===== config.mk =====
export PLATFORM = ihp-sg13g2
export DESIGN_NAME = ysyx_22050078_wb_scoreboard
export DESIGN_NICKNAME = d
export VERILOG_FILES = /design/src/rtl/ysyx_22050078_wb_scoreboard.sv
export SDC_FILE = /design/constraint.sdc
export NUM_CORES = 1
export LEC_CHECK = 0
export ABC_AREA = 1
export BUFFER_PORTS_ARGS = -buffer_cell sg13g2_buf_2
export CELL_PAD_IN_SITES_DETAIL_PLACEMENT = 0
export CELL_PAD_IN_SITES_GLOBAL_PLACEMENT = 1
export CORE_ASPECT_RATIO = 0.8
export CORE_MARGIN = 20
export CORE_UTILIZATION = 43
export DETAILED_ROUTE_END_ITERATION = 8
export GPL_ROUTABILITY_DRIVEN = 0
export GPL_TIMING_DRIVEN = 0
export PLACE_DENSITY_LB_ADDON = 0.15
export SYNTH_ARGS = -nofsm -noshare
export SYNTH_HDL_FRONTEND = slang
export SYNTH_SLANG_ARGS = --single-unit

===== constraint.sdc =====
create_clock -name clk -period 1.4 [get_ports clk]
set_input_delay 0.21 -clock clk [delete_from_list [all_inputs] [get_ports clk]]
set_output_delay 0.21 -clock clk [all_outputs]
set_load 0.01 [all_outputs]

===== src/rtl/ysyx_22050078_wb_scoreboard.sv =====
`default_nettype none
// ============================================================================
// Module   : ysyx_22050078_wb_scoreboard
// Brief    : Write-back merge of LSU results and MDU completions onto one
//            registered regfile port, plus the MDU pending-register bitmap.
// Revision : 1.0 - initial release
// ============================================================================
module ysyx_22050078_wb_scoreboard #(
    parameter int CPU_WIDTH = 64,
    parameter int REG_ADDRW = 5
) (
    input  logic                 clk,
    input  logic                 rst_n,
    input  logic                 i_ls_valid,
    input  logic                 i_ls_rdwen,
    input  logic [REG_ADDRW-1:0] i_ls_rd_addr,
    input  logic [CPU_WIDTH-1:0] i_ls_rd_data,
    input  logic                 i_mdu_valid,
    output logic                 o_mdu_ready,
    input  logic [REG_ADDRW-1:0] i_mdu_rd_addr,
    input  logic [CPU_WIDTH-1:0] i_mdu_rd_data,
    input  logic                 i_iss_long,
    input  logic [REG_ADDRW-1:0] i_iss_rd_addr,
    input  logic [REG_ADDRW-1:0] i_idu_rs1_addr,
    input  logic [REG_ADDRW-1:0] i_idu_rs2_addr,
    input  logic [REG_ADDRW-1:0] i_idu_rd_addr,
    output logic                 o_rs1_pending,
    output logic                 o_rs2_pending,
    output logic                 o_rd_pending,
    output logic                 o_wbu_rdwen,
    output logic [REG_ADDRW-1:0] o_wbu_rd_addr,
    output logic [CPU_WIDTH-1:0] o_wbu_rd_data
);

    localparam int NREG = 2 ** REG_ADDRW;

    typedef enum logic [1:0] {
        SRC_NONE = 2'd0,
        SRC_LSU  = 2'd1,
        SRC_HOLD = 2'd2,
        SRC_MDU  = 2'd3
    } src_e;

    logic [NREG-1:0]      r_pending;
    logic                 r_hold_valid;
    logic [REG_ADDRW-1:0] r_hold_addr;
    logic [CPU_WIDTH-1:0] r_hold_data;
    logic                 r_wbu_rdwen;
    logic [REG_ADDRW-1:0] r_wbu_addr;
    logic [CPU_WIDTH-1:0] r_wbu_data;

    src_e                 w_src;
    logic                 w_ls_wr;
    logic                 w_mdu_acc;
    logic                 w_hold_load;
    logic [REG_ADDRW-1:0] w_wr_addr;
    logic [CPU_WIDTH-1:0] w_wr_data;
    logic [NREG-1:0]      w_set_vec;
    logic [NREG-1:0]      w_clr_vec;
    logic [NREG-1:0]      w_pending_nxt;

    assign w_ls_wr   = i_ls_valid && i_ls_rdwen;
    assign w_mdu_acc = i_mdu_valid && !r_hold_valid;

    // LSU cannot stall, so it always owns the port; a parked MDU result goes next.
    always_comb begin
        w_src       = SRC_NONE;
        w_wr_addr   = i_ls_rd_addr;
        w_wr_data   = i_ls_rd_data;
        w_hold_load = 1'b0;
        if (w_ls_wr) begin
            w_src       = SRC_LSU;
            w_hold_load = w_mdu_acc;
        end else if (r_hold_valid) begin
            w_src     = SRC_HOLD;
            w_wr_addr = r_hold_addr;
            w_wr_data = r_hold_data;
        end else if (w_mdu_acc) begin
            w_src     = SRC_MDU;
            w_wr_addr = i_mdu_rd_addr;
            w_wr_data = i_mdu_rd_data;
        end
    end

    // Set is OR-ed in after the clear so a same-edge reissue keeps the bit.
    always_comb begin
        w_set_vec = '0;
        w_clr_vec = '0;
        if (i_iss_long && (i_iss_rd_addr != '0)) begin
            w_set_vec = {{(NREG-1){1'b0}}, 1'b1} << i_iss_rd_addr;
        end
        if ((w_src == SRC_HOLD) || (w_src == SRC_MDU)) begin
            w_clr_vec = {{(NREG-1){1'b0}}, 1'b1} << w_wr_addr;
        end
        w_pending_nxt = (r_pending & ~w_clr_vec) | w_set_vec;
    end

    always_ff @(posedge clk) begin
        if (!rst_n) begin
            r_pending    <= '0;
            r_hold_valid <= 1'b0;
            r_hold_addr  <= '0;
            r_hold_data  <= '0;
            r_wbu_rdwen  <= 1'b0;
            r_wbu_addr   <= '0;
            r_wbu_data   <= '0;
        end else begin
            r_pending <= w_pending_nxt;

            if (w_src != SRC_NONE) begin
                r_wbu_rdwen <= (w_wr_addr != '0);
                r_wbu_addr  <= w_wr_addr;
                r_wbu_data  <= w_wr_data;
            end else begin
                r_wbu_rdwen <= 1'b0;
            end

            if (w_hold_load) begin
                r_hold_valid <= 1'b1;
                r_hold_addr  <= i_mdu_rd_addr;
                r_hold_data  <= i_mdu_rd_data;
            end else if (w_src == SRC_HOLD) begin
                r_hold_valid <= 1'b0;
            end
        end
    end

    assign o_mdu_ready   = !r_hold_valid;
    assign o_wbu_rdwen   = r_wbu_rdwen;
    assign o_wbu_rd_addr = r_wbu_addr;
    assign o_wbu_rd_data = r_wbu_data;

    assign o_rs1_pending = (i_idu_rs1_addr != '0) && r_pending[i_idu_rs1_addr];
    assign o_rs2_pending = (i_idu_rs2_addr != '0) && r_pending[i_idu_rs2_addr];
    assign o_rd_pending  = (i_idu_rd_addr  != '0) && r_pending[i_idu_rd_addr];

    // An LSU write to a register with an MDU result still in flight breaks the IDU contract.
    a_no_ls_to_pending : assert property (@(posedge clk) disable iff (!rst_n)
        (w_ls_wr && (i_ls_rd_addr != '0)) |-> !r_pending[i_ls_rd_addr]);

endmodule
`default_nettype wire


# Yosys cells after proc, flatten, opt, wreduce, memory -nomap -nowiden
# Cells that the tools add are included.
# W data, S select, Z words.
[op_classes]
reduce_logical = 16
magnitude_cmp = 3
muxes = 20
bitwise_logic = 3
shifts = 2
n_eq_ne = 2
[op_table]
columns = ["operator", "n"]
rows = [
  ["$mux W64", 3],
  ["$mux W32", 2],
  ["$shl A1 B5 Y32 const A", 2],
  ["$and A32 B32 Y32", 1],
  ["$not A32 Y32", 1],
  ["$or A32 B32 Y32", 1],
  ["$reduce_bool A5 Y1", 5],
  ["$lt A5 B6 Y1 const B", 3],
  ["$bmux W1 S5", 3],
  ["$mux W5", 3],
  ["$logic_and A1 B1 Y1", 6],
  ["$mux W1", 6],
  ["$mux W2", 3],
  ["$eq A2 B2 Y1 const B", 2],
  ["$reduce_bool A2 Y1", 2],
  ["$reduce_and A2 Y1", 1],
  ["$logic_not A1 Y1", 1],
  ["$logic_or A1 B1 Y1", 1],
]
[word_totals]
register_bits = 172
elab_cells = 53
in_bits = 164

# Logic depth before layout (Yosys ltp)
# Gate-level depths: netlist (run 1).
[depth]
ltp_word = 11
ltp_mapped = 12
mapped_depth_nobuf = 10

# Worst setup path before layout (run 1)
# Ideal clock, no wire load.
[synth_timing]
path_kind = "register to register"
startpoint = "register r_hold_valid"
endpoint = "register r_wbu_rdwen, in the netlist o_wbu_rdwen"
setup_slack_ps = 259
stages_incl_launch_ff = 11
t_arrival_ps = 1024
synth_period_minus_slack_ps = 1141
setup_time_ps = 118
cell_sequence = "dfrbpq_1 buf_16 nor2_2 nand2b_2 o21ai_1 nand2_2 nand2b_2 buf_8 buf_16 nand3_1 and3_1"
[synth_between]
elab_chain_len = 7
[synth_lines]
columns = ["item", "line", "text"]
rows = [
  ["from (decl)", "45", "logic r_hold_valid;"],
  ["from (signal assigned)", "101", "r_hold_valid <= 1'b0;"],
  ["from (signal assigned)", "119", "r_hold_valid <= 1'b1;"],
  ["from (signal assigned)", "123", "r_hold_valid <= 1'b0;"],
  ["$logic_not A1 Y1", "63", "assign w_mdu_acc = i_mdu_valid && !r_hold_valid;"],
  ["$logic_and A1 B1 Y1", "63", ""],
  ["$mux W2", "78", "end else if (w_mdu_acc) begin"],
  ["$mux W2", "74", "end else if (r_hold_valid) begin"],
  ["$mux W2", "71", "if (w_ls_wr) begin"],
  ["$reduce_bool A2 Y1", "110", "if (w_src != SRC_NONE) begin"],
  ["$reduce_and A2 Y1 (no line)", "--", ""],
  ["to (signal assigned)", "111", "r_wbu_rdwen <= (w_wr_addr != '0);"],
  ["to (decl)", "48", "logic r_wbu_rdwen;"],
]
# Several ways; a longest one is shown, not always the timed one.
# A chain may end at the register's enable or synchronous reset.

# Worst setup path in the final report (run 1)
[layout_timing]
startpoint = "input i_idu_rs1_addr[1]"
endpoint = "output o_rs1_pending"
[layout_between]
elab_chain_len = 3
[layout_lines]
columns = ["item", "line", "text"]
rows = [
  ["from (decl)", "24", "input logic [REG_ADDRW-1:0] i_idu_rs1_addr,"],
  ["$bmux W1 S5", "133", "assign o_rs1_pending = (i_idu_rs1_addr != '0) && r_pending[i_idu_rs1_addr];"],
  ["$mux W1 (not written as such)", "133", ""],
  ["$logic_and A1 B1 Y1 *", "133", ""],
  ["to (decl)", "27", "output logic o_rs1_pending,"],
]
# Mark *: on every way between the ends. The rest lies on a longest branch, timed or not. The select of a mux whose other input is x is not followed.

==> impl.org, run 1 <==
** Routing
- Post-DRT Antenna Nets :: 0
- Routed wire length on Metal3 :: 25.8 mm
- The first routing iteration left 599 violations.
- Routed via count divided by cell count :: 5.66
- Remaining design rule violation count :: 0
- For this block, the via count after detailed routing is 10600.
- In the final routing, the length of wire on Metal2 measures 26.2 mm.
- Detailed routing placed a total of 1.75 mm of wire on Metal4.
- Average detailed-routed wire length per instance :: 28.8 um
- Final wirelength :: 53.8 mm
- Detailed Routing Iterations Pass 1 :: 5

** Worst hold path
- Depth of the worst hold-timing path :: 3
- In this run the worst hold path is classified as in -> reg.
- The path with the worst hold slack has its endpoint at r_pending[31].
- The startpoint identified for the worst hold timing path is i_iss_rd_addr[4].

** Die
- Core Area :: 40400 um2
- Initial Util :: 44.3%
- The die is 222 um tall.
- After floorplanning, the core was divided into 47 placement rows.
- Number of I/O pins :: 238
- Die span in x :: 268 um
- Number of tap instances :: 0
- The floorplan step defined a die boundary enclosing 59600 um2.

** Yosys
- After synthesis the netlist holds a flip-flop and latch count of 172.
- Synthesis produced a netlist whose cell count is 1264.
- The share of the Yosys chip area taken by registers is 47.1%.
- Synth Area per Inst :: 14.2 um2
- The share of synthesized area in the top cell type comes to 47.1%.
- The biggest area contributor in the post-synthesis netlist is dfrbpq_1.
- Number of warning messages in the yosys log :: 1
- Cell Area, Synth :: 17900 um2
- Library cells used by synthesis :: 30
- Synth top area cells :: dfrbpq_1 (47%), a21oi_1 (13%), nand2_1 (8.2%)

** STA
- Final setup violation count :: 2
- Final hold analysis gives a worst-case slack of 0.0477 ns.
- Max Transition Viols Final :: 0
- Fmax :: 706 MHz
- Across the routed clock network, the largest skew measured is 0.00717 ns.
- The number of max-fanout violations in the final report is 1.
- Post-route minimum period :: 1.42 ns
- Fin crit share :: 101%
- Accumulated negative setup slack :: -0.0208 ns
- The worst pin sits at a relative slew slack of 84.8%.
- After layout, the worst setup slack is -0.0158 ns.
- The total count of hold-check failures in the final report is 0.
- Setup repair after global routing could not meet its margin everywhere.
- At the pin with the least slew margin, the transition time is 0.381 ns.

** Pwr
- Net switching power :: 2.69 mW
- Power spread over the standard cell area amounts to 559 nW/um2.
- The internal portion of the total power is 11.1 mW.
- Leakage :: 1120 nW
- In this run, the combinational gates consume 12.0% of the power.
- The share of total power dissipated in the clock network is 36.9%.
- Share of power burned in registers :: 51.1%
- Net Sw Frac :: 19.5%
- Worst voltage drop across the vdd grid :: 7800 uV

** Clock network
- Clock Tree Buf Depth :: 3
- The later pin in the worst-skew pair is clocked with a latency of 0.37 ns.
- Clock tree synthesis inserted a total of 49 buffers.
- The clock net in this run drives a total of 172 sinks.
- After clock tree synthesis, the flow added hold-fix buffers numbering 0.
- Clock transition at the register clock pins on the worst setup and hold paths after CTS :: 0.03 ns
- TritonCTS built the clock tree.
- CTS placed an instance of buf_8 at the clock tree root.
- Maximum level of the CTS H-tree :: 5

** Global routing
- Global route overflow :: 0
- Global-route wire length before repair :: 78.1 mm
- The number of global-route vias before repair was 10700.
- The initial antenna violation count was 0.
- Entering global routing, the biggest net connects 17 pins.
- Total routing resource utilization after global routing :: 11.6%

** Setup path
- Worst-case reg-to-reg path depth :: 13
- STA classifies the critical path endpoint as a primary output.
- The startpoint identified for the worst register-to-register timing path is r_hold_valid.
- STA classifies the critical path startpoint as an input port.
- Data on the critical path is required at its endpoint by 1.19 ns.
- Crit path DAT :: 1.21 ns
- The critical path in this run is classified as in -> out.
- Max Fanout on Critical Path :: 8
- Reg2reg setup slack :: -0.01 ns
- In this run the critical register-to-register path is captured at r_pending[30].

** Cells and area
- Commonest cells after routing, fill and taps aside :: buf_2 (265), a21oi_1 (238), nand2_1 (200)
- The count of cells in the finished layout, fillers not included, comes to 1867.
- Leaving out fill and tap cells, the most frequent cell in the layout is buf_2.
- In the final design database the tool counted 2021 nets.
- Area growth from synthesis to layout :: 38.0%
- Ant. Diodes :: 0
- Fraction of final layout cells sized beyond drive strength 1 :: 24.3%

** Run
- Max Cap Viol :: 0

** Status
- Failing checks :: max-fanout violations, negative setup slack
- Status :: finished, violations left

** Placement
- Count of buffers from port buffering :: 230
- After detailed placement, the design holds a cell count of 1756.
- Detailed placer's ending HPWL :: 42.3 mm
-- cell usage after synthesis --
cell type	n
mux2_1	2
nor4_1	5
nor2_2	9
a22oi_1	33
nor3_1	14
inv_1	141
buf_4	4
nand2b_1	40
a21oi_2	3
dfrbpq_1	172
o21ai_1	141
buf_1	57
nor2_1	8
buf_2	26
nand3_1	59
inv_2	3
nand4_1	24
buf_8	10
and3_1	1
buf_16	2
tiehi	1
and2_1	2
inv_4	1
nand2b_2	4
a21o_1	26
a21oi_1	260
nand2_1	202
nand2_2	4
nand3b_1	8
nor2b_2	2
-- power groups by stage --
stage | combinational [mW] | sequential (mW) | clock [mW]
floorplan | 0.770 | 7.12 | 0
global placement | 1.35 | 7.11 | 0
detailed placement | 1.45 | 7.11 | 0
CTS | 1.52 | 7.06 | 5.14
global route | 1.82 | 7.07 | 5.38
finish | 1.66 | 7.06 | 5.10
-- per-layer routing --
metal | track usage, % | share of wire, %
Metal3 | 19.9 | 48
Metal2 | 27.0 | 49
Metal5 | 0 | 0.019
Metal4 | 0.177 | 3.3
-- worst max-delay path by stage --
| stage | start | slack (ns) | cells after the start | end |
|---|---|---|---|---|
| finish | i_idu_rs1_addr[1] | -0.02 | 10 | o_rs1_pending |
| global route | r_pending[21] | -0.13 | 9 | o_rs1_pending |
| CTS | r_pending[14] | -0.03 | 8 | o_rs1_pending |
| detailed placement | i_ls_rdwen | -0.68 | 12 | o_wbu_rd_data[23] |
| global placement | i_ls_rdwen | -0.07 | 9 | o_wbu_rd_data[26] |
| floorplan | r_hold_valid | 0.26 | 10 | o_wbu_rdwen |
-- what timing repair did --
| action | CTS | global route |
|---|---|---|
| setup buffers | 18 | 33 |
| endpoints found under the setup margin | 171 | 128 |
| cloned | 0 | 0 |
| pin swaps | 18 | 50 |
| resized for setup | 85 | 84 |
-- cell type report --
class	count	area, um2
inverter	145	842
timing repair buffer	371	3670
buffer	99	1140
clock buffer	49	1500
multi-input combinational	847	7780
sequential	172	8460
tie	172	1250
clock inverter	12	65.3
fill	2282	15700
-- stage by stage --
step / worst slack (ns) / utilization, % / total power, mW / cell area, um2
2_1_floorplan: 0.259 / - / 7.89 / 19100
3_3_place_gp: -0.0712 / 52.5 / 8.46 / 21200
3_5_place_dp: -0.682 / 54.1 / 8.56 / 21900
4_1_cts: -0.0277 / 59.1 / 13.7 / 23900
5_1_grt: -0.129 / 61.1 / 14.3 / 24700
6_report: -0.0158 / 61.1 / 13.8 / 24700
-- cells by family (layout without fill, tap and decap cells) --
kind of cell           Yosys count  after routing  synth area share, %
AOI/OAI and AO/OA              463            463                 24.4
buffers and inverters          244            676                 10.3
DFF                            172            172                 47.1
muxes                            2              2                0.203
other                            1            172               0.0406
and+or+nand+nor                382            382                 18.0
-- critical path: stages --
cell	delay [ns]
buf_1	0.06
buf_1	0.18
inv_1	0.16
o21ai_1	0.15
a21oi_1	0.10
nor3_1	0.09
nand2_1	0.07
nand2_1	0.05
o21ai_1	0.05
buf_2	0.09
-- state kept, by name, summed over array words and instances, names as in the netlist --
name	count
r_hold_valid	1
o_wbu_rd_data	64
o_wbu_rd_addr	5
r_hold_data	64
r_pending	32
o_wbu_rdwen	1
r_hold_addr	5
(Power assumes the default switching activity.)
==> run 2, diff against run 1 <==
--- a/config.mk
+++ b/config.mk
@@ -5,7 +5,7 @@
 export SDC_FILE = /design/constraint.sdc
 export NUM_CORES = 1
 export LEC_CHECK = 0
-export ABC_AREA = 1
+export ABC_AREA = 0
 export BUFFER_PORTS_ARGS = -buffer_cell sg13g2_buf_2
 export CELL_PAD_IN_SITES_DETAIL_PLACEMENT = 0
 export CELL_PAD_IN_SITES_GLOBAL_PLACEMENT = 1
@@ -16,6 +16,7 @@
 export GPL_ROUTABILITY_DRIVEN = 0
 export GPL_TIMING_DRIVEN = 0
 export PLACE_DENSITY_LB_ADDON = 0.15
+export SKIP_CTS_REPAIR_TIMING = 1
 export SYNTH_ARGS = -nofsm -noshare
 export SYNTH_HDL_FRONTEND = slang
 export SYNTH_SLANG_ARGS = --single-unit
==> run 2 against run 1 <==
Against the previous run:
- sequential share of layout area shrank 2.0 points
- the flow still finishes with violations (max-fanout violations, negative setup slack)
- maximum frequency decreased by 3.6%
- final cell count rose by 2.4%
- core utilization grew 1.2 points
- count of clock-buffer cells in the layout unchanged
- final area is 5.7% higher
- clock skew increased by 0.010 ns
- largest power group unchanged
- sequential power shrank 2%
- synthesized area is 3.0% higher
- power is 1.0% lower
- worst hold slack got worse by 0.037 ns
==> impl.org, run 2 <==
** Worst hold path
- Worst Hold Endpoint :: o_wbu_rd_data[29]
- Hold Crit Class :: in -> reg
- The cell depth of the worst hold path is 3 (unchanged).
- Origin of the worst min-delay path :: i_ls_rd_data[29]

** STA
- Total count of hold-check failures in the final report :: 0 (unchanged)
- The setup slack after layout is -0.0684 ns (-0.0526 ns).
- Remaining max-slew budget at the tightest pin :: 87.2% (+2.4 points)
- The final total negative setup slack was -0.146 ns (-0.125 ns).
- The worst clock skew came to 0.0175 ns (+0.0104 ns).
- The number of max-fanout violations in the final report is 1 (unchanged).
- The final critical-path required period was 1.47 ns (+0.0526 ns).
- Setup repair after global routing could not meet its margin everywhere.
- The share of the cycle needed by the critical path after routing was 105% (+3.8 points).
- Max Transition Viols Final :: 0 (unchanged)
- Fmax :: 681 MHz (-3.6%)
- The transition at the pin with the smallest max-transition slack was 0.320 ns (-0.0612 ns).
- The number of endpoints failing setup at the final stage came to 3 (+1).

** Die
- Die span in x :: 271 um (+1.3%)
- Number of tap instances :: 0 (unchanged)
- The core box area is 41900 um2 (+3.6%).
- Chip Height :: 225 um (+1.2%)
- The count of boundary I/O pins came to 238 (unchanged).
- The area of the die is 61100 um2 (+2.5%).
- The number of standard-cell rows in the floorplan came to 48 (+2.1%).
- The starting density of the core was 44.0% (-0.27 points).

** Clock network
- Number of CTS-inserted buffers :: 49 (unchanged)
- Number of clock sinks seen by CTS :: 171 (-0.58%)
- Clock tree from TritonCTS :: done
- The insertion delay to the later sink of the worst-skew pair came to 0.39 ns (+0.02 ns).
- Clock tree synthesis selected as its root buffer the cell buf_8.
- The level count of the clock H-tree was 5 (unchanged).
- Clock Tree Buf Depth :: 3 (unchanged)
- The clock slew at the register clock pins of the worst setup and hold paths is 0.03 ns (about the same).

** Run
- The max-capacitance violation count is 0 (unchanged).

** Yosys
- The part of the Yosys area used for sequential elements came to 45.4% (-1.6 points).
- Among all cell types in the netlist, the one instantiated most often is nand2_1.
- The average instance area after synthesis came to 14.6 um2 (+3.2%).
- Yosys attributes the largest share of cell area to dfrbpq_1 (45%), a21oi_1 (12%), nand2_1 (11%).
- Number of storage elements in the synthesis netlist :: 171 (-0.58%)
- Post-Synthesis Cells :: 1261 (-0.24%)
- Area leader, netlist :: dfrbpq_1
- Library cells used by synthesis :: 33 (+10%)
- Top post-synthesis cells by count :: nand2_1 (284), a21oi_1 (235), o21ai_1 (178)
- Number of warning messages in the yosys log :: 1 (unchanged)
- The area share of the leading cell type in the synthesized netlist came to 45.4% (-1.6 points).
- Cell Area, Synth :: 18400 um2 (+3.0%)
- Most used flip-flop cell after synthesis :: dfrbpq_1

** Routing
- The number of vias per cell came to 5.65 (-0.28%).
- Detailed Routing Iterations Pass 1 :: 5 (unchanged)
- The detailed-route DRC error count was 0 (unchanged).
- DR vias :: 10800 (+2.1%)
- The total wirelength of the detailed-routed design came to 54.7 mm (+1.7%).
- The count of antenna-violating nets left after detailed routing is 0 (unchanged).
- Number of DRC markers after the initial detailed-route iteration :: 439 (-27%)
- The mean routed wirelength per cell is 28.6 um (-0.66%).

** Global routing
- Global-route wire length before repair :: 78.9 mm (+1.0%)
- The total global routing overflow came to 0 (unchanged).
- The largest net degree at the start of global routing came to 17 (unchanged).
- The number of global-route vias before repair was 11100 (+3.7%).
- Antenna violations before repair :: 0 (unchanged)
- Total routing resource utilization after global routing :: 11.2% (-0.32 points)

** Cells and area
- Area occupied by multi-input gates :: 9010 um2 (+16%)
- The library cells used most frequently in the layout, excluding fill and tap cells, are buf_2 (285), nand2_1 (283), a21oi_1 (231).
- The fraction of final layout cells with drive strength greater than 1 is 21.5% (-2.8 points).
- Compared with the post-synthesis result, the final layout area differs by 41.7%.
- The number of filler instances in the final layout was 2267 (-0.66%).
- Ant. Diodes :: 0 (unchanged)
- Post-Route Utilization :: 62.4% (+1.2 points)
- Commonest non-fill, non-tap cell in the layout :: buf_2
- The register cell area after layout is 8420 um2 (-0.45%).
- Total Nets Final :: 2066 (+2.2%)
- Post-route cell area :: 26100 um2 (+5.7%)

** Pwr
- The total power per unit cell area is 523 nW/um2 (-6.4%).
- The total leakage power was 1150 nW (+3.2%).
- Worst voltage drop across the vdd grid :: 59500 uV (+660%)
- The overall power consumption is 13.7 mW (-1.0%).

** Setup path
- In this run the critical register-to-register path is captured at o_wbu_rd_data[35].
- The maximum fanout count along the critical path was 4 (-4).
- Origin of the critical flop-to-flop path :: r_hold_valid
- The flop-to-flop setup slack is 0.07 ns (+0.08 ns).
- Worst-case reg-to-reg path depth :: 12 (-1)
- Startpoint-to-endpoint class of the critical path :: reg -> out
- STA classifies the critical path startpoint as a flip-flop.
- The required time reported for the critical path endpoint was 1.19 ns (about the same).
- Crit path DAT :: 1.26 ns (+0.05 ns)
- Kind of capture point of the worst setup path :: primary output

** Placement
- The count of buffers from port buffering came to 222 (-3.5%).
- The placed cell area is 22400 um2 (+2.2%).
- The half-perimeter wire length of the detailed placement result came to 42.7 mm (+1.0%).

** Status
- Status :: finished, violations left
- The final reports fail on max-fanout violations, negative setup slack.
run 2: cell count changes after synthesis, moves of 25 or more:
cell / change
inv_1: -132
nand2_1: +82
nor2b_1: +79
nand3_1: -51
o21ai_1: +37
nor2_1: +36
a21oi_1: -25
a22oi_1: -25
run 2: metrics by stage:
step / cells / hold slack (ns) / setup WS, ns
after global placement: 1653 / 0.294 / -0.133
after detailed placement: 1747 / 0.299 / -0.690
final: 1911 / 0.0107 / -0.0684
after CTS: 1807 / -0.0258 / -0.581
after floorplan: 1431 / 0.285 / 0.149
after global routing: 1911 / 0.00285 / -0.138
run 2: kinds of logic after synthesis:
| kind of cell | Yosys count | synth area share [%] |
|---|---|---|
| other cells | 1 | 0.0394 |
| buf+inv | 129 | 5.96 |
| compound gates | 440 | 22.2 |
| flops | 171 | 45.4 |
| simple gates | 491 | 21.3 |
| mux | 29 | 5.02 |
run 2: report_power, final:
part | internal [mW] | switching (mW)
registers | 6.87 | 0.0738
logic | 0.767 | 0.832
clock network | 3.42 | 1.71
run 2: worst max-delay path: stages, from the launching register on:
cell	delay [ns]
dfrbpq_2	0.22
mux4_1	0.18
nand2b_1	0.07
o21ai_1	0.06
and3_1	0.11
nor4_2	0.13
buf_2	0.12
run 2: final cells by class:
| class | count | share of cell area [%] |
|---|---|---|
| Buffer | 119 | 4.58 |
| Sequential cell | 171 | 32.2 |
| Inverter | 10 | 0.229 |
| Timing Repair Buffer | 420 | 17.8 |
| Multi-Input combinational cell | 960 | 34.5 |
| Clock buffer | 49 | 5.76 |
| Tie cell | 171 | 4.75 |
| Clock inverter | 11 | 0.229 |
run 2: layer usage:
metal | GRT usage [%] | routed length (um) | vias to the layer above
Metal3 | 20.3 | 26500 | 174
Metal4 | 0.0772 | 1090 | 2
Metal5 | 0 | 21 | -
Metal1 | - | - | 5600
Metal2 | 24.9 | 27100 | 5013
run 2: worst max path at each step:
stage / from / end / slack [ns] / cells past startpoint
2_1_floorplan: i_idu_rs1_addr[1] / o_rs1_pending / 0.15 / 5
3_3_place_gp: i_idu_rs1_addr[1] / o_rs1_pending / -0.13 / 7
3_5_place_dp: i_ls_rdwen / o_wbu_rd_addr[0] / -0.69 / 12
4_1_cts: r_hold_valid / o_wbu_rd_data[32] / -0.58 / 13
5_1_grt: r_pending[6] / o_rd_pending / -0.14 / 6
6_report: r_pending[30] / o_rd_pending / -0.07 / 6
